## src/rtl/micro_sequencer_pkg.sv

```systemverilog
// micro_sequencer_pkg: shared control-unit encodings for the microstore next-address fields.
package micro_sequencer_pkg;

    typedef logic [5:0] state_t;

    typedef enum logic [2:0] {
        NS_DECODE = 3'd0,
        NS_FETCH  = 3'd1,
        NS_INCR   = 3'd2,
        NS_JUMP   = 3'd3,
        NS_CJUMP  = 3'd4,
        NS_CALL   = 3'd5,
        NS_RETURN = 3'd6,
        NS_WAIT   = 3'd7
    } ns_sel_e;

    typedef enum logic [1:0] {
        COND_MOC  = 2'd0,
        COND_TRUE = 2'd1,
        COND_ONE  = 2'd2,
        COND_ZERO = 2'd3
    } cond_sel_e;

    localparam logic [1:0] FC_NONE      = 2'b00;
    localparam logic [1:0] FC_TIMEOUT   = 2'b01;
    localparam logic [1:0] FC_UNDERFLOW = 2'b10;
    localparam logic [1:0] FC_OVERFLOW  = 2'b11;

endpackage

```

## src/rtl/micro_next_addr_mux.sv

```systemverilog
// micro_next_addr_mux: combinational next microstore index selection with fault override.
module micro_next_addr_mux
    import micro_sequencer_pkg::*;
#(
    parameter state_t RESET_STATE = 6'd0,
    parameter state_t FAULT_STATE = 6'd63,
    parameter int     MOC_TIMEOUT = 16
) (
    input  state_t     state_i,
    input  logic [2:0] ns_sel_i,
    input  logic [1:0] cond_sel_i,
    input  logic       inv_i,
    input  state_t     cr_addr_i,
    input  state_t     encoder_state_i,
    input  logic       moc_i,
    input  logic       cond_true_i,
    input  state_t     ret_reg_i,
    input  logic       ret_valid_i,
    input  logic [7:0] wait_cnt_i,
    output state_t     next_state_o,
    output state_t     inc_o,
    output logic       fault_o,
    output logic [1:0] fault_code_o,
    output logic       ret_load_o,
    output logic       ret_clear_o,
    output logic       wait_inc_o
);

    ns_sel_e   ns;
    cond_sel_e cs;
    logic      c, timeout, underflow, overflow;
    state_t    sel_addr;

    assign ns    = ns_sel_e'(ns_sel_i);
    assign cs    = cond_sel_e'(cond_sel_i);
    assign c     = inv_i ^ (cs == COND_MOC  ? moc_i :
                            cs == COND_TRUE ? cond_true_i :
                            cs == COND_ONE);
    assign inc_o = state_i + 6'd1;

    // Counter compared before increment, so the loop holds MOC_TIMEOUT cycles before faulting.
    assign timeout   = ns == NS_WAIT && !c && wait_cnt_i == 8'(MOC_TIMEOUT);
    assign underflow = ns == NS_RETURN && !ret_valid_i;
    assign overflow  = ns == NS_CALL && ret_valid_i;
    assign fault_o   = timeout | underflow | overflow;
    assign fault_code_o = timeout   ? FC_TIMEOUT :
                          underflow ? FC_UNDERFLOW :
                          overflow  ? FC_OVERFLOW : FC_NONE;

    always_comb begin
        sel_addr = inc_o;
        case (ns)
            NS_DECODE: sel_addr = encoder_state_i;
            NS_FETCH:  sel_addr = RESET_STATE;
            NS_INCR:   sel_addr = inc_o;
            NS_JUMP:   sel_addr = cr_addr_i;
            NS_CJUMP:  sel_addr = c ? cr_addr_i : inc_o;
            NS_CALL:   sel_addr = cr_addr_i;
            NS_RETURN: sel_addr = ret_reg_i;
            NS_WAIT:   sel_addr = c ? inc_o : state_i;
        endcase
    end

    assign next_state_o = fault_o ? FAULT_STATE : sel_addr;
    assign ret_load_o   = ns == NS_CALL && !fault_o;
    assign ret_clear_o  = ns == NS_RETURN && !fault_o;
    assign wait_inc_o   = ns == NS_WAIT && !c && !fault_o;

endmodule

```

## src/rtl/micro_sequencer.sv

```systemverilog
// micro_sequencer: registered microstore index with one-level return register,
// memory-wait timeout and sticky first-fault reporting.
module micro_sequencer
    import micro_sequencer_pkg::*;
#(
    parameter state_t RESET_STATE = 6'd0,
    parameter state_t FAULT_STATE = 6'd63,
    parameter int     MOC_TIMEOUT = 16
) (
    input  logic       clk,
    input  logic       reset,
    input  logic       stall,
    input  logic [2:0] ns_sel,
    input  logic [1:0] cond_sel,
    input  logic       inv,
    input  logic [5:0] cr_addr,
    input  logic [5:0] encoder_state,
    input  logic       moc,
    input  logic       cond_true,
    output logic [5:0] state,
    output logic       ret_valid,
    output logic       fault,
    output logic [1:0] fault_code
);

    state_t     state_q, ret_q, next_d, inc_d;
    logic       ret_valid_q, fault_q, hit_d, ret_load_d, ret_clear_d, wait_inc_d;
    logic [1:0] code_q, code_d;
    logic [7:0] wait_q;

    micro_next_addr_mux #(
        .RESET_STATE(RESET_STATE),
        .FAULT_STATE(FAULT_STATE),
        .MOC_TIMEOUT(MOC_TIMEOUT)
    ) u_mux (
        .state_i        (state_q),
        .ns_sel_i       (ns_sel),
        .cond_sel_i     (cond_sel),
        .inv_i          (inv),
        .cr_addr_i      (cr_addr),
        .encoder_state_i(encoder_state),
        .moc_i          (moc),
        .cond_true_i    (cond_true),
        .ret_reg_i      (ret_q),
        .ret_valid_i    (ret_valid_q),
        .wait_cnt_i     (wait_q),
        .next_state_o   (next_d),
        .inc_o          (inc_d),
        .fault_o        (hit_d),
        .fault_code_o   (code_d),
        .ret_load_o     (ret_load_d),
        .ret_clear_o    (ret_clear_d),
        .wait_inc_o     (wait_inc_d)
    );

    always_ff @(posedge clk) begin
        if (reset) begin
            state_q     <= RESET_STATE;
            ret_q       <= '0;
            ret_valid_q <= 1'b0;
            wait_q      <= '0;
            fault_q     <= 1'b0;
            code_q      <= FC_NONE;
        end else if (!stall) begin
            state_q     <= next_d;
            ret_q       <= ret_load_d ? inc_d : ret_q;
            ret_valid_q <= ret_load_d | (ret_valid_q & ~ret_clear_d);
            wait_q      <= wait_inc_d ? wait_q + 8'd1 : 8'd0;
            fault_q     <= fault_q | hit_d;
            code_q      <= (hit_d && !fault_q) ? code_d : code_q;
        end
    end

    assign state      = state_q;
    assign ret_valid  = ret_valid_q;
    assign fault      = fault_q;
    assign fault_code = code_q;

endmodule
```

## config.mk

```make
export PLATFORM = asap7
export DESIGN_NAME = micro_sequencer
export DESIGN_NICKNAME = d
export VERILOG_FILES = /design/src/rtl/micro_sequencer_pkg.sv /design/src/rtl/micro_next_addr_mux.sv /design/src/rtl/micro_sequencer.sv
export SDC_FILE = /design/constraint.sdc
export NUM_CORES = 1
export LEC_CHECK = 0
export BUFFER_PORTS_ARGS = -buffer_cell BUFx4_ASAP7_75t_R
export CORE_MARGIN = 0.5
export CORE_UTILIZATION = 30
export CORNER = BC
export CTS_CLUSTER_SIZE = 14
export DETAILED_ROUTE_END_ITERATION = 10
export PLACE_DENSITY_LB_ADDON = 0.08
export REMOVE_ABC_BUFFERS = 1
export SKIP_CTS_REPAIR_TIMING = 1
export SLEW_MARGIN = 20
export SYNTH_ARGS = -nofsm -noshare
export SYNTH_HDL_FRONTEND = slang
export SYNTH_SLANG_ARGS = --single-unit
```

## constraint.sdc

```tcl
# times in ps, capacitances in fF
create_clock -name clk -period 360 [get_ports clk]
set_input_delay 54 -clock clk [delete_from_list [all_inputs] [get_ports clk]]
set_output_delay 54 -clock clk [all_outputs]
set_load 2 [all_outputs]
```

* Word level (Yosys, flattened, before mapping)
Index checks and enable logic that the tools add are counted.
W data, S select, Z words.
** Storage, ports and cells
- Register bits after elaboration :: 24
- Output and inout port bits :: 10
- Word-level logic and storage cells :: 55
** Cells by class
- $add $sub $neg :: 2
- Equality and inequality tests :: 11
- Muxes and demuxes :: 10
- Bitwise operators :: 8
- Reduce and logical (&&, ||, !) cells :: 18
** Operator list (number)
- $pmux W6 S7 :: 1
- $mux W6 :: 3
- $eq A3 B3 Y1 const B :: 4
- $add A8 B1 Y8 const B :: 1
- $eq A8 B5 Y1 const B :: 1
- $logic_and A1 B1 Y1 :: 8
- $mux W8 :: 1
- $add A6 B1 Y6 const B :: 1
- $eq A3 B2 Y1 const B :: 2
- $mux W2 :: 3
- $reduce_and A2 Y1 :: 3
- $logic_not A1 Y1 :: 4
- $or A1 B1 Y1 :: 4
- $eq A3 B1 Y1 const B :: 1
- $logic_not A3 Y1 :: 1
- $ne A3 B2 Y1 const B :: 1
- $eq A2 B1 Y1 const B :: 1
- $eq A2 B2 Y1 const B :: 1
- $logic_not A2 Y1 :: 1
- $mux W1 :: 2
- $not A1 Y1 :: 2
- $reduce_or A2 Y1 :: 1
- $and A1 B1 Y1 :: 1
- $xor A1 B1 Y1 :: 1

* Logic depth before layout (Yosys ltp)
Gate-level depths: netlist (run 1).
- Word-level depth :: 14
- Depth in mapped cells :: 8

* Modules after synthesis
Synthesis (run 1) repeated with hierarchy kept, for this count alone.
** Unflattened totals
- Cell total of the unflattened synthesis :: 199
- Area, all modules :: 24.188 um^2
** Modules (own cells, without submodules)
- micro_sequencer :: instances 1, cells each 114, area an instance 14.609 um^2
- micro_next_addr_mux :: instances 1, cells each 85, area an instance 9.579 um^2

* Worst setup path before layout (run 1)
Ideal clock, no wire load.
- Path kind :: input -> register
- Start :: input port stall
- End :: register wait_q[7]
- Library setup time :: 14.9 ps
- Arrival :: 204.8 ps
- Slack :: 140.3 ps
- Stages on the path :: 7
- Path buffers :: 1
- Path through :: BUFx6f OR3x2 OR2x2 OR3x2 OR3x1 XOR2x2 AND2x4
** RTL lines
- start: declaration :: line micro_sequencer.sv:12 : input logic stall,
- end signal: assignment :: line micro_sequencer.sv:68 : wait_q <= wait_inc_d ? wait_q + 8'd1 : 8'd0;
- end: declaration :: line micro_sequencer.sv:29 : logic [7:0] wait_q;

* Final worst setup path (run 1)
- Start :: register wait_q[0]
- End :: register wait_q[7]
** On the way
- Cells in the longest elaborated chain, start to end :: 7
- Elaborated cells between the ends (all ways) :: 8
- Classes of those cells :: add/sub (1); eq/ne (1); mux (1); bitwise (2); reduce/logical (3)
** Ends and longest elaborated chain
- $eq A8 B5 Y1 :: line micro_next_addr_mux.sv:42 : assign timeout = ns == NS_WAIT && !c && wait_cnt_i == 8'(MOC_TIMEOUT);
- $logic_and A1 B1 Y1 :: line micro_next_addr_mux.sv:42
- $or A1 B1 Y1 (2 in a row) :: line micro_next_addr_mux.sv:45 : assign fault_o = timeout | underflow | overflow;
- $logic_not A1 Y1 :: line micro_next_addr_mux.sv:67 : assign wait_inc_o = ns == NS_WAIT && !c && !fault_o;
- $logic_and A1 B1 Y1 :: line micro_next_addr_mux.sv:67
- $mux W8 (*) :: line micro_sequencer.sv:68
Every way passes the cells marked *; elsewhere a longest branch is shown, timed or not.
A chain may end at the register's enable or synchronous reset.

==> impl_metrics.xml, run 1 <==
<?xml version="1.0" encoding="UTF-8"?>
<metrics>
  <group name="worst_hold_path">
    <metric name="hp-start" unit="">cr_addr[1]</metric>
    <metric name="min_path_type" unit="">in2reg</metric>
    <metric name="holdPathStages" unit="">3</metric>
    <metric name="worst_hold_path.endpoint" unit="">state[1]</metric>
  </group>
  <group name="layout">
    <metric name="final_net_count" unit="">236</metric>
    <metric name="layout_cell_share_with_drive_strength_beyond_1" unit="%">35.5</metric>
    <metric name="insertedDiodeCount" unit="">0</metric>
    <metric name="layout.filler_cells" unit="">386</metric>
    <metric name="areaGrowthSynthToFinish" unit="%">19.9</metric>
  </group>
  <group name="worst_setup_path">
    <metric name="crit_path_end_kind" unit="">register</metric>
    <metric name="cp_top_family" unit="">simple AND/OR/NAND/NOR gates</metric>
    <metric name="crit_path_cell_trace" unit="">OR3x2, OR2x2, OR3x2, OR3x1, XOR2x2, AND2x4</metric>
    <metric name="critPathArrivalTime" unit="ps">236</metric>
    <metric name="timing.critical_path.required" unit="ps">391</metric>
    <metric name="timing.reg2reg.worst_path_depth" unit="">6</metric>
    <metric name="r2r_slack" unit="ps">156</metric>
    <metric name="critical_path_depth" unit="">6</metric>
    <metric name="worst_path_most_repeated_cell" unit="">OR3x2</metric>
    <metric name="slowest_delay" unit="ps">51</metric>
    <metric name="critical-path-slowest-cell" unit="">DFFHQNx1</metric>
    <metric name="worst_r2r_startpoint" unit="">wait_q[0]</metric>
    <metric name="rr_endpoint" unit="">wait_q[7]</metric>
    <metric name="timing.critical_path.from_type" unit="">register</metric>
    <metric name="critical_path_class" unit="">reg2reg</metric>
    <metric name="bufs_and_invs_on_worst_path" unit="">0</metric>
    <metric name="crit_path_max_fanout" unit="">4</metric>
  </group>
  <group name="placed_design">
    <metric name="routabilityCongestion" unit="">0.552</metric>
    <metric name="place_hpwl" unit="um">400</metric>
    <metric name="buffer_ports.inserted" unit="">32</metric>
  </group>
  <group name="floorplanning">
    <metric name="core-area" unit="um^2">75.6</metric>
    <metric name="die_x" unit="um">9.82</metric>
    <metric name="floorplan.die.height" unit="um">9.82</metric>
    <metric name="core.rowCount" unit="">32</metric>
    <metric name="floorplan.die_area" unit="um^2">96.5</metric>
    <metric name="floorplan.io_pins" unit="">33</metric>
    <metric name="start_util" unit="%">30.9</metric>
  </group>
  <group name="timing">
    <metric name="grt_setup_unrepaired" unit="">no</metric>
    <metric name="maxSlewViolCount" unit="">0</metric>
    <metric name="timing.final.crit_share" unit="%">56.8</metric>
    <metric name="final.min_clock_period" unit="ps">204</metric>
    <metric name="max-slew-margin-rel" unit="%">73.5</metric>
    <metric name="timing.final.hold_violations" unit="">0</metric>
    <metric name="report.final.setup_viol" unit="">0</metric>
    <metric name="setup_tns" unit="ps">0</metric>
    <metric name="tightest_slew" unit="ps">84.9</metric>
    <metric name="finalClockSkew" unit="ps">2.62</metric>
    <metric name="fmaxAchievable" unit="MHz">4890</metric>
  </group>
  <group name="detailed_routing">
    <metric name="wire_per_inst" unit="um">1.85</metric>
    <metric name="m4RoutedLength" unit="um">28</metric>
    <metric name="wl_m2" unit="um">228</metric>
    <metric name="detailroute.wirelength.m3" unit="um">240</metric>
    <metric name="drt-total-wl" unit="um">508</metric>
    <metric name="routed-via-count" unit="">1808</metric>
    <metric name="ant_nets" unit="">0</metric>
    <metric name="vias_per_cell" unit="">6.57</metric>
    <metric name="detail_route.first_pass.iterations" unit="">4</metric>
    <metric name="drc_errors" unit="">0</metric>
    <metric name="drtIter0Drc" unit="">58</metric>
  </group>
  <group name="yosys">
    <metric name="yosys.area.top_type" unit="">DFFHQNx1</metric>
    <metric name="syn-cell-area" unit="um^2">23.4</metric>
    <metric name="flop_and_latch_count_out_of_synthesis" unit="">24</metric>
    <metric name="syn_area_per_cell" unit="um^2">0.127</metric>
    <metric name="synthTopCellsByCount" unit="">INVx1, DFFHQNx1, NAND2x1</metric>
    <metric name="share_of_yosys_cell_area_claimed_by_the_top_area_cell_type" unit="%">30.0</metric>
    <metric name="synthesis.instances" unit="">184</metric>
    <metric name="synth_top_flop_cell" unit="">DFFHQNx1</metric>
    <metric name="total_number_of_yosys_warnings" unit="">1</metric>
    <metric name="yosys.cell_types.count" unit="">32</metric>
    <metric name="post-synth-top-count-cell" unit="">INVx1</metric>
    <metric name="fraction_of_the_yosys_area_taken_by_sequential_cells" unit="%">30.0</metric>
    <metric name="async_reset_ff_share" unit="%">0</metric>
    <metric name="yosys-top-cells-area" unit="">DFFHQNx1, AOI221x1, NAND2x1</metric>
  </group>
  <group name="cts">
    <metric name="worstSkewPairLatency" unit="ps">36</metric>
    <metric name="clock_buffers_created_by_tritoncts" unit="">3</metric>
    <metric name="cts.root.buffer_cell" unit="">BUFx2</metric>
    <metric name="cts.clk_slew.worst_paths" unit="ps">30</metric>
    <metric name="tritoncts" unit="">built</metric>
    <metric name="largest_buffer_count_on_any_clock_path" unit="">2</metric>
    <metric name="clock_sinks" unit="">24</metric>
    <metric name="cts_max_level" unit="">1</metric>
  </group>
  <group name="power_and_ir_drop">
    <metric name="vdd_ir_drop_max" unit="V">0.00152</metric>
    <metric name="pwr_density_cell" unit="nW/um^2">7680</metric>
    <metric name="fin_total_pwr" unit="W">0.000215</metric>
    <metric name="power.leakage" unit="nW">16.2</metric>
  </group>
  <group name="job">
    <metric name="maxCapViolations" unit="">0</metric>
  </group>
  <group name="run_status">
    <metric name="outcome" unit="">completed</metric>
  </group>
  <group name="global_route">
    <metric name="grt_use_total" unit="%">6.63</metric>
    <metric name="first_global_vias" unit="">1746</metric>
    <metric name="first_pass_grt_wire_length" unit="um">816</metric>
    <metric name="maximum_number_of_pins_on_one_net_before_global_route_repair" unit="">16</metric>
    <metric name="grt_overflow" unit="">0</metric>
  </group>
</metrics>
## final cells by class
class	instances	area, um^2	area share, %
Multi-Input combinational cell	127	14.6	52.0
Sequential cell	24	7.00	25.0
Timing Repair Buffer	32	3.27	11.7
Tap cell	64	1.87	6.66
Inverter	25	1.09	3.90
Clock buffer	3	0.219	0.781
## sequential cells by signal, summed over array words and instances (netlist names)
name	cells
ret_q	6
wait_q	8
fault_code	2
fault	1
state	6
ret_valid	1
## where the power goes
group          total [W]  internal, W  switching [W]  leakage [nW]
clock          0.0000419    0.0000115      0.0000304         0.130
sequential      0.000110     0.000106     0.00000482          3.92
combinational  0.0000626    0.0000316      0.0000310          12.1
total           0.000215     0.000149      0.0000662          16.2
## cell usage in the layout (no fill, tap or decap), types with 5 or more instances in the layout
master / count
AO221x1: 8
DFFHQNx1: 24
AND3x1: 14
NOR2x1: 5
NAND2x1: 16
OAI21x1: 6
AOI221x1: 10
OA211x2: 7
BUFx4: 32
OR3x1: 7
INVx1: 25
AND2x2: 9
OA21x2: 8
## worst reg2reg max path: cells and delay by family (launching register included)
| kind | cells | stage delay [ps] |
|---|---|---|
| simple gates | 5 | 123 |
| xor+xnor | 1 | 26 |
| flops | 1 | 51 |
## per-stage QoR
| stage | setup WS, ps | utilization [%] | instances | hold WS, ps | instance area (um^2) |
|---|---|---|---|---|---|
| after CTS | 156 | 37.1 | 275 | 35.3 | 28.0 |
| after global placement | 119 | 36.8 | 272 | 36.2 | 27.8 |
| after global routing | 150 | 37.1 | 275 | 35.0 | 28.0 |
| final | 156 | 37.1 | 275 | 35.8 | 28.0 |
| after floorplan | 154 | - | 176 | 35.2 | 22.7 |
| after detailed placement | 118 | 36.8 | 272 | 36.7 | 27.8 |
## cells by family (layout without fill, tap and decap cells)
family	count (synthesis)	count (layout)	synth area share, %
AND/OR/NAND/NOR	70	70	28.2
AO/OA/AOI/OAI	50	50	29.3
buffers and inverters	33	60	7.68
flip-flops	24	24	30.0
XOR/XNOR	7	7	4.81
## routing by layer
metal	vias up	track usage, %	share of wire, %
M4	18	1.38	5.5
M6	0	0	0
M7	-	0	0
M2	974	17.1	45
M3	95	12.2	47
M1	721	-	-
M5	0	1.60	2.0
## how the worst max path moves through the flow
stage	start	end	slack (ps)
global route	wait_q[0]	wait_q[7]	150
CTS	wait_q[0]	wait_q[7]	156
finish	wait_q[0]	wait_q[7]	156
floorplan	stall	wait_q[7]	154
global placement	ns_sel[0]	state[2]	119
detailed placement	ns_sel[0]	state[2]	118
Power figures use the tool's default switching activity.
==> run 2: changes to the inputs <==
==> constraint.sdc (replaced) <==
# times in ps, capacitances in fF
create_clock -name clk -period 190 [get_ports clk]
set_input_delay 28.5 -clock clk [delete_from_list [all_inputs] [get_ports clk]]
set_output_delay 28.5 -clock clk [all_outputs]
set_load 2 [all_outputs]
==> run 2 against run 1 <==
  * Clock skew is 0.12 ps higher
  * Non-clock buffer count is 24 higher
  * Clock power is 120% higher
  * Maximum frequency is 8.8% higher
  * Global-route usage hardly changed
  * Sequential share of layout area is 2.1 points lower
  * Via count is 4.8% higher
  * Largest power group unchanged
  * Highest routed layer unchanged
==> impl_metrics.xml, run 2 (same netlist as run 1, synthesis figures left out) <==
<?xml version="1.0" encoding="UTF-8"?>
<metrics>
  <group name="detailed_routing">
    <metric name="detailroute.wirelength.m3" unit="um">241</metric>
    <metric name="drtIter0Drc" unit="">35</metric>
    <metric name="detail_route.first_pass.iterations" unit="">4</metric>
    <metric name="wire_per_inst" unit="um">1.71</metric>
    <metric name="m4RoutedLength" unit="um">28</metric>
    <metric name="wl_m2" unit="um">226</metric>
    <metric name="vias_per_cell" unit="">6.31</metric>
    <metric name="ant_nets" unit="">0</metric>
    <metric name="routed-via-count" unit="">1894</metric>
    <metric name="drc_errors" unit="">0</metric>
    <metric name="drt-total-wl" unit="um">513</metric>
  </group>
  <group name="layout">
    <metric name="layout.filler_cells" unit="">388</metric>
    <metric name="layout.cells.most_common" unit="">BUFx4</metric>
    <metric name="layout.cell_area.non_filler" unit="um^2">30.6</metric>
    <metric name="post-route-util" unit="%">40.5</metric>
    <metric name="largest_register_ff_count" unit="">8</metric>
    <metric name="final_net_count" unit="">260</metric>
    <metric name="layout.cells.most_common_list" unit="">BUFx4, INVx1, DFFHQNx1</metric>
    <metric name="insertedDiodeCount" unit="">0</metric>
    <metric name="layout_cell_share_with_drive_strength_beyond_1" unit="%">42.8</metric>
    <metric name="areaGrowthSynthToFinish" unit="%">31.1</metric>
    <metric name="largest_register" unit="">wait_q</metric>
  </group>
  <group name="floorplanning">
    <metric name="floorplan.die.height" unit="um">9.82</metric>
    <metric name="die_x" unit="um">9.82</metric>
    <metric name="core-area" unit="um^2">75.6</metric>
    <metric name="floorplan.io_pins" unit="">33</metric>
    <metric name="start_util" unit="%">30.9</metric>
    <metric name="core.rowCount" unit="">32</metric>
    <metric name="floorplan.die_area" unit="um^2">96.5</metric>
  </group>
  <group name="global_route">
    <metric name="first_pass_grt_wire_length" unit="um">819</metric>
    <metric name="first_global_vias" unit="">1864</metric>
    <metric name="maximum_number_of_pins_on_one_net_before_global_route_repair" unit="">15</metric>
    <metric name="grt_overflow" unit="">0</metric>
    <metric name="grt_use_total" unit="%">6.58</metric>
  </group>
  <group name="placed_design">
    <metric name="routabilityCongestion" unit="">0.529</metric>
    <metric name="place_hpwl" unit="um">408</metric>
    <metric name="buffer_ports.inserted" unit="">32</metric>
    <metric name="placement_cell_area" unit="um^2">29.6</metric>
  </group>
  <group name="worst_setup_path">
    <metric name="timing.critical_path.from_type" unit="">register</metric>
    <metric name="critPathArrivalTime" unit="ps">221</metric>
    <metric name="crit_path_max_fanout" unit="">4</metric>
    <metric name="critical_path_class" unit="">reg2reg</metric>
    <metric name="timing.critical_path.required" unit="ps">223</metric>
    <metric name="crit_path_end_kind" unit="">register</metric>
  </group>
  <group name="power_and_ir_drop">
    <metric name="fin_total_pwr" unit="W">0.000432</metric>
    <metric name="pwr_density_cell" unit="nW/um^2">14100</metric>
    <metric name="power.leakage" unit="nW">19.4</metric>
    <metric name="vdd_ir_drop_max" unit="V">0.00346</metric>
  </group>
  <group name="cts">
    <metric name="worstSkewPairLatency" unit="ps">38</metric>
    <metric name="cts.root.buffer_cell" unit="">BUFx2</metric>
    <metric name="largest_buffer_count_on_any_clock_path" unit="">2</metric>
    <metric name="clock_sinks" unit="">24</metric>
    <metric name="clock_buffers_created_by_tritoncts" unit="">3</metric>
    <metric name="tritoncts" unit="">built</metric>
    <metric name="cts_max_level" unit="">1</metric>
    <metric name="cts.clk_slew.worst_paths" unit="ps">33</metric>
  </group>
  <group name="run_status">
    <metric name="outcome" unit="">completed</metric>
  </group>
  <group name="timing">
    <metric name="timing.final.crit_share" unit="%">98.9</metric>
    <metric name="final.min_clock_period" unit="ps">188</metric>
    <metric name="maxSlewViolCount" unit="">0</metric>
    <metric name="finalClockSkew" unit="ps">2.75</metric>
    <metric name="tightest_slew" unit="ps">54.7</metric>
    <metric name="max-slew-margin-rel" unit="%">82.9</metric>
    <metric name="fmaxAchievable" unit="MHz">5320</metric>
    <metric name="timing.final.hold_violations" unit="">0</metric>
    <metric name="grt_setup_unrepaired" unit="">yes</metric>
    <metric name="report.final.setup_viol" unit="">0</metric>
  </group>
  <group name="job">
    <metric name="maxCapViolations" unit="">0</metric>
  </group>
  <group name="worst_hold_path">
    <metric name="min_path_type" unit="">in2reg</metric>
  </group>
</metrics>
## run 2: cell count changes in the layout (fill, tap and decap cells not counted), sizes merged
| cell | previous run | this run |
|---|---|---|
| INV | 25 | 26 |
| BUF | 35 | 59 |
## run 2: critical path: stages, from the launching register on
cell and delay [ps]:
DFFHQNx1 47, OR3x2 31, OR2x2 19, OR3x2 25, OR3x1 23, XOR2x2 25, AND2x4 13
## run 2: routing by layer
metal	track usage, %	up-vias	share of wire (%)
M6	0	0	0
M2	16.3	1017	44
M5	1.78	0	3.1
M7	0	-	0
M3	12.6	85	47
M4	1.29	22	5.5
M1	-	770	-
## run 2: area by class of cell
cell class	instances	area, um^2	share of cell area, %
clock buffers	3	0.219	0.714
clock inverters	1	0.0729	0.238
inverters	25	1.09	3.57
multi-input cells	127	14.8	48.4
flip-flops and latches	24	7.00	22.9
well taps	64	1.87	6.10
repair buffers	56	5.54	18.1
## run 2: power by group
group          switching [W]  total [W]  internal (W)  leakage [nW]
clock              0.0000654  0.0000904     0.0000250         0.179
sequential        0.00000703   0.000207      0.000200          3.92
combinational      0.0000627   0.000134     0.0000713          15.3
## run 2: path summary, 6_finish.rpt
path | startpoint | end | slack, ps | cells past startpoint
min | reset | ret_valid | 8 | 2
max | wait_q[0] | wait_q[7] | 2 | 6
min reg2reg | fault_code[0] | fault_code[0] | 38 | 1
max reg2reg | wait_q[0] | wait_q[7] | 2 | 6
## run 2: per-stage QoR
stage	TNS [ps]	hold WS [ps]	instances	setup slack [ps]
after floorplan	-10.2	24.8	176	-10.2
after global placement	-4.77	36.2	291	-3.75
after detailed placement	-24.7	36.5	291	-6.58
after CTS	-55.8	6.66	295	-9.97
after global routing	-3.96	6.70	300	-2.04
final	0	7.60	300	2.09
==> run 3: changes to the inputs <==
--- a/config.mk
+++ b/config.mk
@@ -6,6 +6,8 @@
 export NUM_CORES = 1
 export LEC_CHECK = 0
 export BUFFER_PORTS_ARGS = -buffer_cell BUFx4_ASAP7_75t_R
+export CELL_PAD_IN_SITES_DETAIL_PLACEMENT = 1
+export CELL_PAD_IN_SITES_GLOBAL_PLACEMENT = 2
 export CORE_MARGIN = 0.5
 export CORE_UTILIZATION = 30
 export CORNER = BC
==> run 3 against run 2 <==
  * Sequential power is essentially flat
  * Power decreased by 0.54%
  * Core utilization down 0.69 points
  * Routed wire length increased by 5.1%
  * Highest routed layer unchanged
  * Clock skew grew 1.1 ps
  * Sequential cell count unchanged
  * Design area decreased by 1.7%
  * Critical path depth unchanged
  * Largest power group unchanged
  * Clock power hardly changed
  * Register-to-register slack better by 3 ps
  * Global-route usage up 0.48 points
==> impl_metrics.xml, run 3 (same netlist as run 1, synthesis figures left out) <==
<?xml version="1.0" encoding="UTF-8"?>
<metrics>
  <group name="detailed_routing">
    <metric name="wire_per_inst" unit="um">1.82</metric>
    <metric name="routed-via-count" unit="">1865</metric>
    <metric name="drtIter0Drc" unit="">31</metric>
    <metric name="vias_per_cell" unit="">6.30</metric>
    <metric name="ant_nets" unit="">0</metric>
    <metric name="drc_errors" unit="">0</metric>
    <metric name="drt-total-wl" unit="um">539</metric>
    <metric name="detail_route.first_pass.iterations" unit="">4</metric>
  </group>
  <group name="cts">
    <metric name="cts_max_level" unit="">1</metric>
    <metric name="tritoncts" unit="">built</metric>
    <metric name="worstSkewPairLatency" unit="ps">38</metric>
    <metric name="cts.clk_slew.worst_paths" unit="ps">34</metric>
    <metric name="cts.root.buffer_cell" unit="">BUFx2</metric>
    <metric name="clock_buffers_created_by_tritoncts" unit="">3</metric>
    <metric name="clock_sinks" unit="">24</metric>
    <metric name="largest_buffer_count_on_any_clock_path" unit="">2</metric>
  </group>
  <group name="power_and_ir_drop">
    <metric name="power.leakage" unit="nW">18.8</metric>
    <metric name="pwr_density_cell" unit="nW/um^2">14300</metric>
    <metric name="seq_power_share" unit="%">48.3</metric>
    <metric name="power_switching" unit="W">0.000135</metric>
    <metric name="vdd_ir_drop_max" unit="V">0.00280</metric>
    <metric name="share_clk_of_total_power" unit="%">21.1</metric>
    <metric name="comb_power_share" unit="%">30.7</metric>
    <metric name="switching_share" unit="%">31.4</metric>
    <metric name="cellInternalPower" unit="W">0.000295</metric>
  </group>
  <group name="timing">
    <metric name="fmaxAchievable" unit="MHz">5400</metric>
    <metric name="maxSlewViolCount" unit="">0</metric>
    <metric name="grt_setup_unrepaired" unit="">no</metric>
    <metric name="setup_slack" unit="ps">4.93</metric>
    <metric name="max-slew-margin-rel" unit="%">82.3</metric>
    <metric name="final.min_clock_period" unit="ps">185</metric>
    <metric name="finalClockSkew" unit="ps">3.87</metric>
    <metric name="hold_slack" unit="ps">6.57</metric>
    <metric name="tightest_slew" unit="ps">56.6</metric>
    <metric name="timing.final.hold_violations" unit="">0</metric>
    <metric name="report.final.setup_viol" unit="">0</metric>
    <metric name="timing.final.crit_share" unit="%">97.4</metric>
  </group>
  <group name="worst_setup_path">
    <metric name="critical_path_class" unit="">reg2reg</metric>
    <metric name="crit_path_max_fanout" unit="">3</metric>
    <metric name="crit_path_cell_trace" unit="">OR3x2, OR2x2, OR3x2, OR3x1, XOR2x2, AND2x4</metric>
    <metric name="bufs_and_invs_on_worst_path" unit="">0</metric>
    <metric name="worst_path_most_repeated_cell" unit="">OR3x2</metric>
    <metric name="critPathArrivalTime" unit="ps">218</metric>
    <metric name="cp_top_family" unit="">simple AND/OR/NAND/NOR gates</metric>
    <metric name="timing.critical_path.required" unit="ps">223</metric>
    <metric name="critical-path-slowest-cell" unit="">DFFHQNx1</metric>
    <metric name="timing.critical_path.from_type" unit="">register</metric>
    <metric name="slowest_delay" unit="ps">46</metric>
    <metric name="crit_path_end_kind" unit="">register</metric>
  </group>
  <group name="floorplanning">
    <metric name="core.rowCount" unit="">32</metric>
    <metric name="floorplan.die_area" unit="um^2">96.5</metric>
    <metric name="floorplan.die.height" unit="um">9.82</metric>
    <metric name="start_util" unit="%">30.9</metric>
    <metric name="core-area" unit="um^2">75.6</metric>
    <metric name="floorplan.io_pins" unit="">33</metric>
    <metric name="die_x" unit="um">9.82</metric>
  </group>
  <group name="global_route">
    <metric name="grt_use_total" unit="%">7.06</metric>
    <metric name="first_global_vias" unit="">1927</metric>
    <metric name="grt_use_m3" unit="%">13.6</metric>
    <metric name="grt.m2_usage" unit="%">17.5</metric>
    <metric name="maximum_number_of_pins_on_one_net_before_global_route_repair" unit="">15</metric>
    <metric name="first_pass_grt_wire_length" unit="um">866</metric>
    <metric name="grt_overflow" unit="">0</metric>
    <metric name="grt_busiest_layer" unit="">M2</metric>
    <metric name="grt_use_m4" unit="%">1.38</metric>
  </group>
  <group name="layout">
    <metric name="layout.cells.most_common_list" unit="">BUFx4, INVx1, DFFHQNx1</metric>
    <metric name="largest_register_ff_count" unit="">8</metric>
    <metric name="insertedDiodeCount" unit="">0</metric>
    <metric name="final_net_count" unit="">256</metric>
    <metric name="largest_register" unit="">wait_q</metric>
    <metric name="layout_cell_share_with_drive_strength_beyond_1" unit="%">41.4</metric>
    <metric name="areaGrowthSynthToFinish" unit="%">28.8</metric>
    <metric name="layout.cells.most_common" unit="">BUFx4</metric>
  </group>
  <group name="placed_design">
    <metric name="routabilityCongestion" unit="">0.531</metric>
    <metric name="dp_slack" unit="ps">-5.27</metric>
    <metric name="place_hpwl" unit="um">437</metric>
    <metric name="buffer_ports.inserted" unit="">32</metric>
  </group>
  <group name="run_status">
    <metric name="outcome" unit="">completed</metric>
  </group>
  <group name="worst_hold_path">
    <metric name="min_path_type" unit="">in2reg</metric>
  </group>
  <group name="job">
    <metric name="maxCapViolations" unit="">0</metric>
  </group>
</metrics>
==> run 3: metrics by stage <==
step / TNS (ps) / cell area (um^2) / std cells / total power (W) / utilization [%]
after floorplan: -10.2 / 22.7 / 176 / 0.000290 / -
after global placement: -4.01 / 29.5 / 290 / 0.000345 / 39.1
after detailed placement: -6.95 / 29.5 / 290 / 0.000346 / 39.1
after CTS: -1.06 / 29.8 / 294 / 0.000431 / 39.5
after global routing: 0 / 30.1 / 296 / 0.000443 / 39.8
final: 0 / 30.1 / 296 / 0.000429 / 39.8
==> run 3: layout make-up <==
class                   instances  area [um^2]
repair buffers                 52         5.19
clock buffers                   3        0.219
fillers                       470         45.5
clock inverters                 1       0.0729
well taps                      64         1.87
multi-input cells             127         14.7
flip-flops and latches         24         7.00
inverters                      25         1.09
==> run 3: path summary, 6_finish.rpt <==
path                 startpoint       endpoint  slack, ps  depth (start not counted)
setup / recovery      wait_q[0]      wait_q[7]          5                          6
hold / removal            reset      ret_valid          7                          2
setup reg to reg      wait_q[0]      wait_q[7]          5                          6
hold reg to reg   fault_code[0]  fault_code[0]         38                          1
==> run 3: metal layers <==
metal,routed length (um),vias up
M2,247,995
M5,12,0
M7,0,-
M4,29,21
M1,-,762
M3,249,87
M6,0,0
==> run 3: power by group through the flow <==
stage / logic, W / clock network (W) / registers (W)
after detailed placement: 0.000132 / 0 / 0.000215
after CTS: 0.000132 / 0.0000918 / 0.000207
final: 0.000132 / 0.0000905 / 0.000207
after global routing: 0.000138 / 0.0000967 / 0.000208
after floorplan: 0.0000749 / 0 / 0.000216
after global placement: 0.000131 / 0 / 0.000214
==> run 3: worst register-to-register path: stages (launching register included) <==
cell and delay (ps):
DFFHQNx1 46, OR3x2 29, OR2x2 19, OR3x2 24, OR3x1 23, XOR2x2 26, AND2x4 13
